## config.mk

```make
export PLATFORM = ihp-sg13g2
export DESIGN_NAME = crc_decode
export DESIGN_NICKNAME = d
export VERILOG_FILES = /design/src/rtl/crc_pkg.sv /design/src/rtl/crc_check_reg.sv /design/src/rtl/crc_decode.sv
export SDC_FILE = /design/constraint.sdc
export NUM_CORES = 1
export LEC_CHECK = 0
export BUFFER_PORTS_ARGS = -buffer_cell sg13g2_buf_2
export CAP_MARGIN = 20
export CELL_PAD_IN_SITES_DETAIL_PLACEMENT = 2
export CELL_PAD_IN_SITES_GLOBAL_PLACEMENT = 2
export CORE_MARGIN = 20
export CORE_UTILIZATION = 45
export CTS_CLUSTER_DIAMETER = 120
export DETAILED_ROUTE_END_ITERATION = 12
export PLACE_DENSITY_LB_ADDON = 0.3
export SLEW_MARGIN = 20
export SYNTH_ARGS = -nofsm -noshare
export SYNTH_HDL_FRONTEND = slang
export SYNTH_SLANG_ARGS = --single-unit
export TNS_END_PERCENT = 50
```

## constraint.sdc

```tcl
create_clock -name clk -period 2.3 [get_ports clk]
set_input_delay 0.345 -clock clk [delete_from_list [all_inputs] [get_ports clk]]
set_output_delay 0.345 -clock clk [all_outputs]
set_load 0.01 [all_outputs]
```

## src/rtl/crc_pkg.sv

```systemverilog
// Shared constants and types for the serial CRC encoder/decoder pair.
// CRC5 covers token packets, CRC16 covers data packets.
package crc_pkg;

  typedef enum logic [1:0] {
    IDLE  = 2'd0,
    FILL  = 2'd1,
    PASS  = 2'd2,
    CHECK = 2'd3
  } state_t;

  localparam int CRC5_LEN  = 5;
  localparam int CRC16_LEN = 16;

  localparam logic [4:0]  CRC5_POLY      = 5'b00101;
  localparam logic [15:0] CRC16_POLY     = 16'h8005;
  localparam logic [4:0]  CRC5_RESIDUAL  = 5'b01100;
  localparam logic [15:0] CRC16_RESIDUAL = 16'h800D;

  // Bit counter saturates here; it only needs to reach the longest CRC width.
  localparam logic [4:0] CNT_SAT = 5'd16;

  function automatic logic [4:0] crc_len(input logic is_crc16);
    return is_crc16 ? 5'(CRC16_LEN) : 5'(CRC5_LEN);
  endfunction

endpackage

```

## src/rtl/crc_check_reg.sv

```systemverilog
// Serial CRC LFSR, MSB-first feedback, preset to all ones.
// clr has priority over shift.
module crc_check_reg #(
  parameter int               WIDTH = 5,
  parameter logic [WIDTH-1:0] POLY  = '0
) (
  input  logic             clk,
  input  logic             rst_L,
  input  logic             clr,
  input  logic             shift,
  input  logic             din,
  output logic [WIDTH-1:0] crc
);

  logic [WIDTH-1:0] crc_q;
  logic [WIDTH-1:0] crc_d;
  logic             fb;

  always_comb begin
    fb    = din ^ crc_q[WIDTH-1];
    crc_d = crc_q;
    if (clr) begin
      crc_d = '1;
    end else if (shift) begin
      crc_d = {crc_q[WIDTH-2:0], 1'b0} ^ (fb ? POLY : '0);
    end
  end

  always_ff @(posedge clk or negedge rst_L) begin
    if (!rst_L) begin
      crc_q <= '1;
    end else begin
      crc_q <= crc_d;
    end
  end

  assign crc = crc_q;

endmodule

```

## src/rtl/crc_decode.sv

```systemverilog
// Receive-side CRC checker: strips the trailing CRC from a serial packet body,
// forwards payload bits one cycle after acceptance, and reports pass/fail on done.
module crc_decode
  import crc_pkg::*;
(
  input  logic   clk,
  input  logic   rst_L,
  input  logic   inb,
  input  logic   bit_valid,
  input  logic   recving,
  input  logic   pkttype,
  output logic   outb,
  output logic   out_valid,
  output logic   sending,
  output logic   done,
  output logic   crc_ok,
  output state_t dbg_state
);

  state_t      state_q, state_d;
  logic        type_q, type_d;
  logic [4:0]  count_q, count_d;
  logic [15:0] dly_q, dly_d;
  logic        outb_q, outb_d;
  logic        out_valid_q, out_valid_d;
  logic        sending_q, sending_d;
  logic        done_q, done_d;
  logic        crc_ok_q, crc_ok_d;

  logic        accept;
  logic        crc_clr;
  logic [4:0]  len;
  logic [4:0]  count_inc;
  logic        tap;
  logic        crc_match;
  logic [4:0]  crc5_val;
  logic [15:0] crc16_val;

  // Upstream has no backpressure: a bit is consumed on every cycle with
  // recving & bit_valid, except during CHECK where a new packet is not allowed.
  assign accept  = recving & bit_valid & (state_q != CHECK);
  assign crc_clr = (state_q == CHECK) | ((state_q == IDLE) & ~accept);

  crc_check_reg #(
    .WIDTH (CRC5_LEN),
    .POLY  (CRC5_POLY)
  ) u_crc5 (
    .clk   (clk),
    .rst_L (rst_L),
    .clr   (crc_clr),
    .shift (accept),
    .din   (inb),
    .crc   (crc5_val)
  );

  crc_check_reg #(
    .WIDTH (CRC16_LEN),
    .POLY  (CRC16_POLY)
  ) u_crc16 (
    .clk   (clk),
    .rst_L (rst_L),
    .clr   (crc_clr),
    .shift (accept),
    .din   (inb),
    .crc   (crc16_val)
  );

  assign len       = crc_len(type_q);
  assign count_inc = (count_q == CNT_SAT) ? CNT_SAT : count_q + 5'd1;
  // The bit accepted N bits ago is the oldest one still in the CRC window.
  assign tap       = type_q ? dly_q[CRC16_LEN-1] : dly_q[CRC5_LEN-1];
  assign crc_match = type_q ? (crc16_val == CRC16_RESIDUAL)
                            : (crc5_val == CRC5_RESIDUAL);

  always_comb begin
    state_d     = state_q;
    type_d      = type_q;
    count_d     = count_q;
    dly_d       = dly_q;
    outb_d      = 1'b0;
    out_valid_d = 1'b0;
    sending_d   = sending_q;
    done_d      = 1'b0;
    crc_ok_d    = crc_ok_q;

    if (accept) begin
      dly_d = {dly_q[14:0], inb};
    end

    unique case (state_q)
      IDLE: begin
        count_d = '0;
        if (accept) begin
          type_d    = pkttype;
          count_d   = 5'd1;
          sending_d = 1'b1;
          crc_ok_d  = 1'b0;
          state_d   = FILL;
        end
      end
      FILL: begin
        if (!recving) begin
          done_d   = 1'b1;
          crc_ok_d = (count_q >= len) & crc_match;
          state_d  = CHECK;
        end else if (accept) begin
          count_d = count_inc;
          if (count_inc >= len) begin
            state_d = PASS;
          end
        end
      end
      PASS: begin
        if (!recving) begin
          done_d   = 1'b1;
          crc_ok_d = (count_q >= len) & crc_match;
          state_d  = CHECK;
        end else if (accept) begin
          count_d     = count_inc;
          outb_d      = tap;
          out_valid_d = 1'b1;
        end
      end
      CHECK: begin
        // The buffered CRC tail is dropped here, never emitted.
        count_d   = '0;
        dly_d     = '0;
        sending_d = 1'b0;
        state_d   = IDLE;
      end
      default: begin
        state_d = IDLE;
      end
    endcase
  end

  always_ff @(posedge clk or negedge rst_L) begin
    if (!rst_L) begin
      state_q     <= IDLE;
      type_q      <= 1'b0;
      count_q     <= '0;
      dly_q       <= '0;
      outb_q      <= 1'b0;
      out_valid_q <= 1'b0;
      sending_q   <= 1'b0;
      done_q      <= 1'b0;
      crc_ok_q    <= 1'b0;
    end else begin
      state_q     <= state_d;
      type_q      <= type_d;
      count_q     <= count_d;
      dly_q       <= dly_d;
      outb_q      <= outb_d;
      out_valid_q <= out_valid_d;
      sending_q   <= sending_d;
      done_q      <= done_d;
      crc_ok_q    <= crc_ok_d;
    end
  end

  assign outb      = outb_q;
  assign out_valid = out_valid_q;
  assign sending   = sending_q;
  assign done      = done_q;
  assign crc_ok    = crc_ok_q;
  assign dbg_state = state_q;

endmodule

```

# After elaboration in Yosys (flattened, before gate mapping)
# Cells that the tools add are included.
[totals]
mem_bits_rw = 0
mem_bits_ro = 0
wordCells = 84
regBits = 50
mem_count = 0
out_inout_bits = 7
latch_bits = 0
[op_classes]
mul = 0
bitwise = 10
muxes = 35
n_lt_le_gt_ge = 2
n_reduce_logical = 11
n_eq_ne = 14
add_sub_neg = 1
n_shift = 0
div_mod_pow = 0
[op_table]
columns = ["operator", "n"]
rows = [
  ["two-way mux 16 bit", 5],
  ["two-way mux 5 bit", 6],
  ["== test 16 bit, second input constant", 1],
  ["XOR 16 bit", 1],
  ["one-hot mux 5 bit (3 select lines)", 1],
  ["two-way mux 1 bit", 14],
  ["greater-or-equal comparator 5 bit", 2],
  ["two-way mux 2 bit", 5],
  ["!= test 2 bit, second input constant", 4],
  ["one-hot mux 2 bit (4 select lines)", 1],
  ["nonzero test 2 bit", 4],
  ["!= test 3 bit, second input constant", 2],
  ["AND reduction 2 bit", 3],
  ["adder 5 x 1 -> 5 bit, second input constant", 1],
  ["== test 5 x 4 -> 1 bit, second input constant", 1],
  ["== test 5 bit, second input constant", 1],
  ["XOR 5 bit", 1],
  ["AND 1 bit", 4],
  ["== test 2 bit, second input constant", 2],
  ["!= test 2 x 1 -> 1 bit, second input constant", 2],
  ["one-hot mux 1 bit (2 select lines)", 2],
  ["AND reduction 4 bit", 1],
  ["two-way mux 3 bit", 1],
  ["AND reduction 3 bit", 1],
  ["6 further kinds", 7],
]

# Longest topological paths before layout
# Gate-level depths: netlist of the first run.
[depth]
depth_word = 7
mapped_depth = 6
ltp_nobuf = 5

# Cells and area by module
# Synthesis of the first run repeated with hierarchy kept, for this count alone.
[hier_totals]
cells_unflattened = 272
hier_area_um2 = 4472.5
[modules_own_cells]
columns = ["mod", "seq_area_each_um2", "cells_per_inst", "area_each_um2", "instances"]
rows = [
  ["crc_decode", 1420.7, 157, 2627.2, 1],
  ["crc_check_reg at u_crc16", 783.8, 88, 1398.9, 1],
  ["crc_check_reg at u_crc5", 244.9, 27, 446.3, 1],
]

# Least setup slack after synthesis of the first run
# Ideal clock, no wire load.
[synth_timing]
kind = "input-to-reg"
from = "input bit_valid"
to = "register dly_q[10]"
t_required_ns = 2.184
n_path_buf = 2
path_slack_ns = 1.297
stages = 6
t_arrival_ns = 0.887
path_cell_list = "and2_1 buf_1 a21oi_2 buf_2 a22oi_1 inv_1"
[synth_between]
elab_chain_cells = 3
[synth_lines]
columns = ["element", "line", "source"]
rows = [
  ["start, declared", "crc_decode.sv:9", "input logic bit_valid,"],
  ["AND 1 bit (2 in a row)", "crc_decode.sv:41", "assign accept = recving & bit_valid & (state_q != CHECK);"],
  ["nonzero test 2 bit (no line)", "n/a", ""],
  ["end signal, assigned", "crc_decode.sv:152", "dly_q <= dly_d;"],
  ["end, declared", "crc_decode.sv:23", "logic [15:0] dly_q, dly_d;"],
]
# No other way between the ends.
# A chain may end at the register's enable or synchronous reset.

# Final worst setup path of the first run
[layout_timing]
from = "register state_q[0] (netlist: dbg_state[0])"
to = "register u_crc16.crc_q[14] (netlist: u_crc16.crc[14])"
[layout_between]
elab_chain_cells = 6
word_cells_on_any_way = 9
[layout_lines]
columns = ["element", "line", "source"]
rows = [
  ["start, declared", "crc_decode.sv:20", "state_t state_q, state_d;"],
  ["start signal, assigned", "crc_decode.sv:149", "state_q <= state_d;"],
  ["!= test 2 bit", "crc_decode.sv:41", ""],
  ["AND 1 bit", "crc_decode.sv:41", ""],
  ["inverter 1 bit", "crc_decode.sv:42", "assign crc_clr = (state_q == CHECK) | ((state_q == IDLE) & ~accept);"],
  ["AND 1 bit", "crc_decode.sv:42", ""],
  ["OR 1 bit", "crc_decode.sv:42", ""],
  ["two-way mux 16 bit / nonzero test 2 bit (equally long branches)", "n/a", ""],
  ["end signal, assigned", "crc_check_reg.sv:33", "crc_q <= crc_d;"],
  ["end, declared", "crc_check_reg.sv:15", "logic [WIDTH-1:0] crc_q;"],
]
# Several ways; a longest one is shown, not always the timed one.

==> results of run 1 <==
==> state kept, by name, summed over array words and instances, names as in the netlist <==
register     count
dly_q           16
u_crc16.crc     16
count_q          5
u_crc5.crc       5
dbg_state        2
crc_ok           1
done             1
out_valid        1
outb             1
sending          1
type_q           1
==> worst max path at each step <==
stage | endpoint | cells after the start
after floorplan | dly_q[10] | 6
after global placement | u_crc16.crc[6] | 7
after detailed placement | dly_q[9] | 7
after CTS | u_crc16.crc[14] | 6
after global routing | u_crc16.crc[14] | 6
final | u_crc16.crc[14] | 6
==> area by class of cell <==
cell class / count / area share
Sequential cell: 50 / 0.580
Multi-Input combinational cell: 109 / 0.268
Timing Repair Buffer: 31 / 0.0584
Inverter: 43 / 0.0554
Clock buffer: 9 / 0.0309
Clock inverter: 6 / 0.00773
==> power by group through the flow <==
stage               Combinational [uW]  Sequential, uW  Clock [uW]
finish                             370            1450         344
global route                       414            1460         380
CTS                                372            1450         354
detailed placement                 366            1470           0
global placement                   342            1460           0
floorplan                          312            1440           0
==> through the flow <==
stage,utilization,setup WS (ps),std cells
after detailed placement,0.478,936,233
after global placement,0.478,1010,233
after floorplan,-,1300,211
after CTS,0.497,922,248
final,0.497,937,248
after global routing,0.497,782,248
==> placed cells by master (no fill, tap or decap), drive strengths merged <==
cell and count:
a21oi 10, nor2b 1, and2 2, nor3 8, nor4 1, o21ai 14, xor2 4, mux2 2
inv 49, nand2 7, dfrbpq 50, nand4 6, buf 40, xnor2 6, a21o 1, nand3 1
nor2 11, and4 1, a22oi 34
==> logic make-up (layout without fill, tap and decap cells) <==
group	count (synthesis)	after routing
XOR/XNOR	10	10
buffers and inverters	52	89
AND/OR/NAND/NOR	38	38
AO/OA/AOI/OAI	59	59
flip-flops	50	50
multiplexers	2	2
==> per-layer routing <==
layer | track usage | up-vias
Metal5 | 0 | -
Metal4 | 0.00373 | 0
Metal3 | 0.0823 | 17
Metal2 | 0.157 | 743
Metal1 | - | 824
==> worst max-delay path, stage by stage, from the launching register on <==
cell and delay [ps]:
dfrbpq_1 270, xnor2_1 320, nor2_2 150, buf_1 160, buf_1 170, a22oi_1 130
inv_1 60
==> impl_results.md, run 1 <==
* Setup TNS Final at 0 ps
* Post-synth top area share at 0.616
* CP Class: reg2reg
* Row cnt at 24
* Reg2Reg Depth at 6
* Hold depth at 2
* DR WL Metal4 at 196 um
* Worst slew margin at 0.870
* Switching Share at 0.244
* Setup-failing EPs final at 0
* Number of global-route vias before repair at 1770
* Critical Path RT at 2420 ps
* Initial antenna violation count at 0
* Logic pwr share at 0.171
* Hold endpoint: done
* Pint at 1630 uW
* Area share of and/or/nand/nor cells after synthesis at 0.0848
* Peak Freq at 734 MHz
* Layout filler cell count at 534
* Drt pass-1 iters at 4
* Reg area at 2450 um^2
* Post-synth cell types at 24
* Largest net degree at the start of global routing at 9
* First-pass GRT wire length at 11.4 mm
* Crit end category: flop
* Placed cell areas at 4060 um^2
* GR Overflow Total at 0
* CTS tree: done
* Post-CTS Setup Repair Bufs at 0
* Syn avg cell area at 18.9 um^2
* Clock Sink Count at 50
* Max-slew violations at 0
* Number of CTS-inserted buffers at 9
* RSZ-0062 raised after global routing: no
* Metal3 routed WL at 2.89 mm
* Compound-Gate Fraction of Synth Area at 0.153
* Multi-input gate area at 1130 um^2
* Final hold violation count at 0
* Initial Util at 0.469
* Die H at 134 um
* Critical path arrival at 1480 ps
* DRT Wirelength at 7.09 mm
* Post-DP HPWL at 5.32 mm
* Io pins at 13
* Worst Hold Slack at 281 ps
* Die Footprint at 18000 um^2
* Register area share after synthesis at 0.616
* HP Class: in2reg
* Antenna cells at 0
* Synth top cells by count: dfrbpq_1, inv_1, a22oi_1
* Routed len/inst at 28.6 um
* Via count at 1584
* Power density over the cells at 512 nW/um^2
* R2R Path Start: dbg_state[0]
* Max-Cap Viols at 0
* Num tapcells at 0
* CP startpoint kind: flop
* Ys Warns at 1
* Crit path from: dbg_state[0]
* Vias per Instance at 6.39
* Clock Path Buffers at 2
* Port bufs at 12
* GRT Total Usage at 0.0582
* Synth area leader: dfrbpq_1
* Main synth FF type: dfrbpq_1
* Peak supply drop at 2.76 mV
* Nets@finish at 250
* Crit share post-route at 0.593
* Leak at 0.278 uW
* Post-Syn Nets at 217
* Synth area leaders: dfrbpq_1, a22oi_1, inv_1, buf_8, o21ai_1
* Flop pwr share at 0.670
* Tot Pwr at 2160 uW
* CP max FO at 8
* Largest family of logic cells by synthesized area: compound AO/OA/AOI/OAI gates
* Synth Instances at 211
* Pins over their fanout limit at 0
* FF-to-FF End: u_crc16.crc[14]
* Post-synthesis mux area share at 0.00912
* Drc violations at 0
* Later-pin clock latency in the skew report at 240 ps
* Area Overhead vs Synth at 6.11%
* # hold bufs at CTS at 0
* Core area at 8490 um^2
* Die X at 134 um
* Iter 0 DRT Violations at 111
* Layout cell share with drive strength beyond 1 at 0.101
* Yosys reg bits at 50
* Resize count post-CTS at 0
* Clock power share at 0.159
* H-tree depth at 3
* Fin crit period at 1360 ps
* Post-synthesis xor/xnor area fraction at 0.0365
* Reg2reg setup slack at 940 ps
* Post-DRT Antenna Nets at 0
* Hold Startpoint: recving
* Reg clk slew, reported paths at 50 ps
* Clock root buffer: buf_4
* Cell Area, Synth at 3980 um^2
* Top-count cell post-synth: dfrbpq_1
* Psw at 529 uW
* Worst Tran Pin Value at 327 ps
* Cell area after layout at 4220 um^2
* DRT Metal2 WL at 4.01 mm
* Setup Skew at 4.25 ps
* Top Layer Used: Metal4
* Status: finished, final reports clean
* GP Congestion at 0.457
Note: power is estimated with default switching activity, not from simulation.
==> run 2: changes to the inputs <==
ABC_AREA = 1   (was unset)
CORE_UTILIZATION = 36   (was 45)
clock period = 1.2 ns   (was 2.3 ns; I/O delays follow)
==> run 2 against run 1 <==
  * Clock-buffer cell count did not move
  * Sequential power rose by 91%
  * Combinational power rose by 98%
  * Core utilization fell by 8.9 points
  * Flip-flop and latch count did not move
  * Largest power group unchanged
==> impl_results.md, run 2 <==
* Switching Share at 0.238
* Pins over their fanout limit at 0
* Die H at 148 um
* Layout cell share with drive strength beyond 1 at 0.118
* Post-synth cell types at 24
* Reg area at 2450 um^2
* Number of CTS-inserted buffers at 9
* Row cnt at 27
* Psw at 993 uW
* CP max stage delay at 260 ps
* Iter 0 DRT Violations at 83
* Clock Sink Count at 50
* Largest net degree at the start of global routing at 9
* Crit share post-route at 0.867
* CP startpoint kind: flop
* Routed len/inst at 24.2 um
* Place WS at 155 ps
* # hold bufs at CTS at 0
* Synth Instances at 253
* Synth top cells by count: nand2_1, dfrbpq_1, inv_1
* Post-CTS Setup Repair Bufs at 0
* Later-pin clock latency in the skew report at 230 ps
* Flop pwr share at 0.665
* Peak supply drop at 9.03 mV
* Via count at 1721
* Post-DRT Antenna Nets at 0
* Ys Warns at 1
* Critical Path RT at 1300 ps
* Die Footprint at 21800 um^2
* Reg clk slew, reported paths at 50 ps
* DRT Metal2 WL at 4.01 mm
* Resize count post-CTS at 0
* Yosys reg bits at 50
* Cell area after layout at 4470 um^2
* Post-Syn Nets at 259
* Hold depth at 2
* Clock Path Buffers at 2
* Core area at 10900 um^2
* DRT Wirelength at 7.16 mm
* Metal3 routed WL at 3.02 mm
* Antenna cells at 0
* Cell Area, Synth at 4170 um^2
* Nets@finish at 298
* Peak Freq at 962 MHz
* GRT Total Usage at 0.0485
* Crit-path cells: xnor2_1 -> inv_2 -> nand2_2 -> buf_1 -> o21ai_1
* Max-slew violations at 0
* Critical path arrival at 1140 ps
* Post-DP HPWL at 5.54 mm
* Reg2Reg Depth at 5
* Status: finished, final reports clean
* Multi-input gate area at 1300 um^2
* Syn avg cell area at 16.5 um^2
* H-tree depth at 3
* GR Overflow Total at 0
* Clock root buffer: buf_4
* Max-Cap Viols at 0
* Io pins at 13
* Top-count cell post-synth: nand2_1
* Number of global-route vias before repair at 1900
* CP Class: reg2reg
* Setup-failing EPs final at 0
* Fin crit period at 1040 ps
* Placed cell areas at 4300 um^2
* Finished Core Util at 0.409
* Synth area leader: dfrbpq_1
* CP max-delay cell: dfrbpq_1
* Drt pass-1 iters at 4
* Clock power share at 0.159
* Leak at 0.409 uW
* Drc violations at 0
* Synth area leaders: dfrbpq_1, o21ai_1, nand2_1, inv_1, buf_8
* Main synth FF type: dfrbpq_1
* DR WL Metal4 at 125 um
* Worst setup margin at 160 ps
* Die X at 148 um
* Logic pwr share at 0.176
* Reg2reg setup slack at 160 ps
* First-pass GRT wire length at 11.9 mm
* HP Class: in2reg
* Initial antenna violation count at 0
* Most frequent cells in the layout: inv_1, nand2_1, dfrbpq_1
* Setup Skew at 7.59 ps
* Worst Tran Pin Value at 202 ps
* Crit end category: flop
* Area Overhead vs Synth at 7.18%
* CTS tree: done
* CP max FO at 8
* Worst slew margin at 0.919
* Port bufs at 12
* Post-synth top area share at 0.588
* Vias per Instance at 5.81
* RSZ-0062 raised after global routing: no
* Pint at 3170 uW
* Layout filler cell count at 744
* Initial Util at 0.381
* Tot Pwr at 4170 uW
* Final hold violation count at 0
* Register area share after synthesis at 0.588
* GP Congestion at 0.453
* Num tapcells at 0
* Commonest non-fill, non-tap cell in the layout: inv_1
* Setup TNS Final at 0 ps
* Power density over the cells at 933 nW/um^2
## run 2: changes by cell type after synthesis, sizes merged, moves of 5 or more
cell,delta
o21ai,+31
nand3,+9
inv,+5
nand2,+49
nor2,-5
a22oi,-34
## run 2: cells by family after synthesis
family          Yosys count  synth area share
xor+xnor                  4            0.0139
flops                    50             0.588
mux                       1           0.00435
simple gates             91             0.181
compound gates           52             0.114
buf+inv                  55            0.0993
## run 2: final cells by class
class,count,share of cell area
inverter,48,0.0589
timing repair buffer,35,0.0642
clock inverter,6,0.00731
sequential,50,0.548
multi-input combinational,148,0.292
clock buffer,9,0.0292
## run 2: per-layer routing
metal   vias to the layer above  track usage  part of all wire
Metal1                      919            -                 -
Metal2                      783        0.125              0.56
Metal3                       19       0.0750              0.42
Metal4                        0            0             0.017
Metal5                        -            0                 0
## run 2: power by group through the flow
stage	combinational, uW	clock [uW]	sequential, uW
global placement	730	0	2800
global route	837	745	2790
CTS	752	688	2770
finish	734	663	2770
detailed placement	750	0	2800
floorplan	561	0	2780
## run 2: final timing paths
check                                    start        endpoint
worst max register to register    dbg_state[0]   u_crc5.crc[3]
min in group asynchronous                rst_L       dly_q[14]
worst min register to register  u_crc16.crc[2]  u_crc16.crc[3]
worst max-delay path              dbg_state[0]   u_crc5.crc[3]
max in group asynchronous                rst_L  u_crc16.crc[2]
worst min-delay path                   recving            done
## run 2: stage by stage
step / instances / hold slack [ps]
6_report: 296 / 128
5_1_grt: 296 / 118
4_1_cts: 296 / 121
3_5_place_dp: 281 / 283
3_3_place_gp: 281 / 276
2_1_floorplan: 253 / 251
## run 2: critical path: cells and delay by family (launching register included)
family          cells  cell delay, ps
simple gates        1             120
flops               1             260
buf+inv             2             240
compound gates      1             110
xor+xnor            1             170
==> run 3: changes to the inputs <==
CORE_UTILIZATION = 35   (was 36)
==> run 3 against run 2 <==
  * Clock skew is 2.9 ps lower
  * Wire length is 0.34% lower
  * Critical path depth stayed put
  * Via count is 2.4% lower
  * Hold slack worse by 7.4 ps
  * Non-clock buffer count is 3 lower
  * Design area is 0.12% higher
  * Critical endpoint is now u_crc16.crc[0]
==> impl_results.md, run 3 (same netlist as run 2, synthesis figures left out) <==
* Status: finished, final reports clean
* Place WS at 151 ps
* Drt pass-1 iters at 4
* Peak Freq at 1010 MHz
* First-pass GRT wire length at 12.1 mm
* Nets@finish at 295
* Reg area at 2450 um^2
* CP max-delay cell: dfrbpq_1
* Reg2reg setup slack at 210 ps
* Core area at 11500 um^2
* Reg2Reg Depth at 5
* Setup-failing EPs final at 0
* R2R Path Start: dbg_state[1]
* Power density over the cells at 935 nW/um^2
* Worst path depth at 5
* Commonest non-fill, non-tap cell in the layout: inv_1
* Multi-input gate area at 1300 um^2
* Iter 0 DRT Violations at 86
* Row cnt at 28
* RSZ-0062 raised after global routing: no
* CP max FO at 8
* Io pins at 13
* Worst Tran Pin Value at 231 ps
* Placed cell areas at 4310 um^2
* HP Class: in2reg
* Crit end category: flop
* Area Overhead vs Synth at 7.31%
* Num tapcells at 0
* Vias per Instance at 5.73
* Max-slew violations at 0
* Drc violations at 0
* Peak supply drop at 7.58 mV
* WP buf/inv at 2
* Clock power share at 0.159
* GRT Total Usage at 0.0483
* CP max stage delay at 220 ps
* Worst setup margin at 211 ps
* Pint at 3190 uW
* GR Overflow Total at 0
* Worst slew margin at 0.908
* CP Class: reg2reg
* Setup TNS Final at 0 ps
* Post-CTS Setup Repair Bufs at 0
* Flop pwr share at 0.661
* Antenna cells at 0
* Clock root buffer: buf_4
* Die H at 149 um
* Clock Path Buffers at 2
* # hold bufs at CTS at 0
* Initial Util at 0.361
* Routed len/inst at 24.4 um
* Fin crit period at 989 ps
* Post-DP HPWL at 5.48 mm
* Die X at 149 um
* Resize count post-CTS at 0
* Number of CTS-inserted buffers at 9
* Number of global-route vias before repair at 1959
* Port bufs at 12
* FF-to-FF End: u_crc16.crc[0]
* Most frequent cells in the layout: inv_1, nand2_1, dfrbpq_1
* Setup Skew at 4.65 ps
* Die Footprint at 22200 um^2
* Psw at 994 uW
* Critical Path Sink: u_crc16.crc[0]
* Crit path from: dbg_state[1]
* Leak at 0.450 uW
* Clock Sink Count at 50
* DRT Wirelength at 7.14 mm
* Switching Share at 0.238
* CTS tree: done
* Logic pwr share at 0.180
* GP Congestion at 0.453
* Pins over their fanout limit at 0
* Layout filler cell count at 784
* Reg clk slew, reported paths at 50 ps
* H-tree depth at 3
* Largest net degree at the start of global routing at 9
* Cell family with most CP delay: flip-flops
* Critical Path RT at 1300 ps
* Via count at 1680
* Later-pin clock latency in the skew report at 230 ps
* CP startpoint kind: flop
* Crit-path cells: xnor2_1 -> inv_2 -> nand2_2 -> buf_2 -> o21ai_1
* Post-DRT Antenna Nets at 0
* Critical path arrival at 1090 ps
* Layout cell share with drive strength beyond 1 at 0.133
* Max-Cap Viols at 0
* Final hold violation count at 0
* Crit share post-route at 0.824
* Cell area after layout at 4470 um^2
* Initial antenna violation count at 0
run 3: changes by cell type in the layout (fill, tap and decap cells not counted):
cell / before / now
buf_1: 17 / 10
buf_4: 9 / 10
buf_2: 18 / 20
buf_8: 0 / 1
run 3: layout make-up:
cell class | instances | share of cell area
inverters | 48 | 0.0588
clock buffers | 9 | 0.0292
multi-input cells | 148 | 0.292
repair buffers | 32 | 0.0653
clock inverters | 6 | 0.00730
flip-flops and latches | 50 | 0.548
run 3: per-stage QoR:
step / hold slack, ps / total power, uW / instances / util
after detailed placement: 284 / 3560 / 278 / 0.374
after CTS: 120 / 4230 / 293 / 0.388
after global routing: 115 / 4400 / 293 / 0.388
final: 121 / 4180 / 293 / 0.388
after floorplan: 251 / 3340 / 253 / -
after global placement: 277 / 3540 / 278 / 0.374
run 3: power by group through the flow:
stage	Sequential (uW)	Combinational [uW]	Clock, uW
floorplan	2780	561	0
global placement	2800	747	0
detailed placement	2800	760	0
CTS	2770	768	695
global route	2790	858	756
finish	2760	752	664
run 3: layer usage:
layer / up-vias / wire, um / GRT usage
Metal1: 913 / - / -
Metal3: 2 / 2990 / 0.0739
Metal5: - / 0 / 0
Metal4: 0 / 5 / 0
Metal2: 765 / 4140 / 0.125
run 3: worst register-to-register path: cells and delay by family (launching register included):
family	cells	stage delay [ps]
simple gates	1	130
xor+xnor	1	180
buf+inv	2	220
compound gates	1	110
flops	1	220
run 3: how the worst min path moves through the flow:
stage                   startpoint              to  slack, ps  depth (start not counted)
global route               pkttype          type_q        120                          2
floorplan                  recving            done        250                          1
CTS                        recving            done        120                          2
global placement          dly_q[4]        dly_q[5]        280                          2
detailed placement  u_crc16.crc[0]  u_crc16.crc[1]        280                          2
finish                     recving            done        120                          2
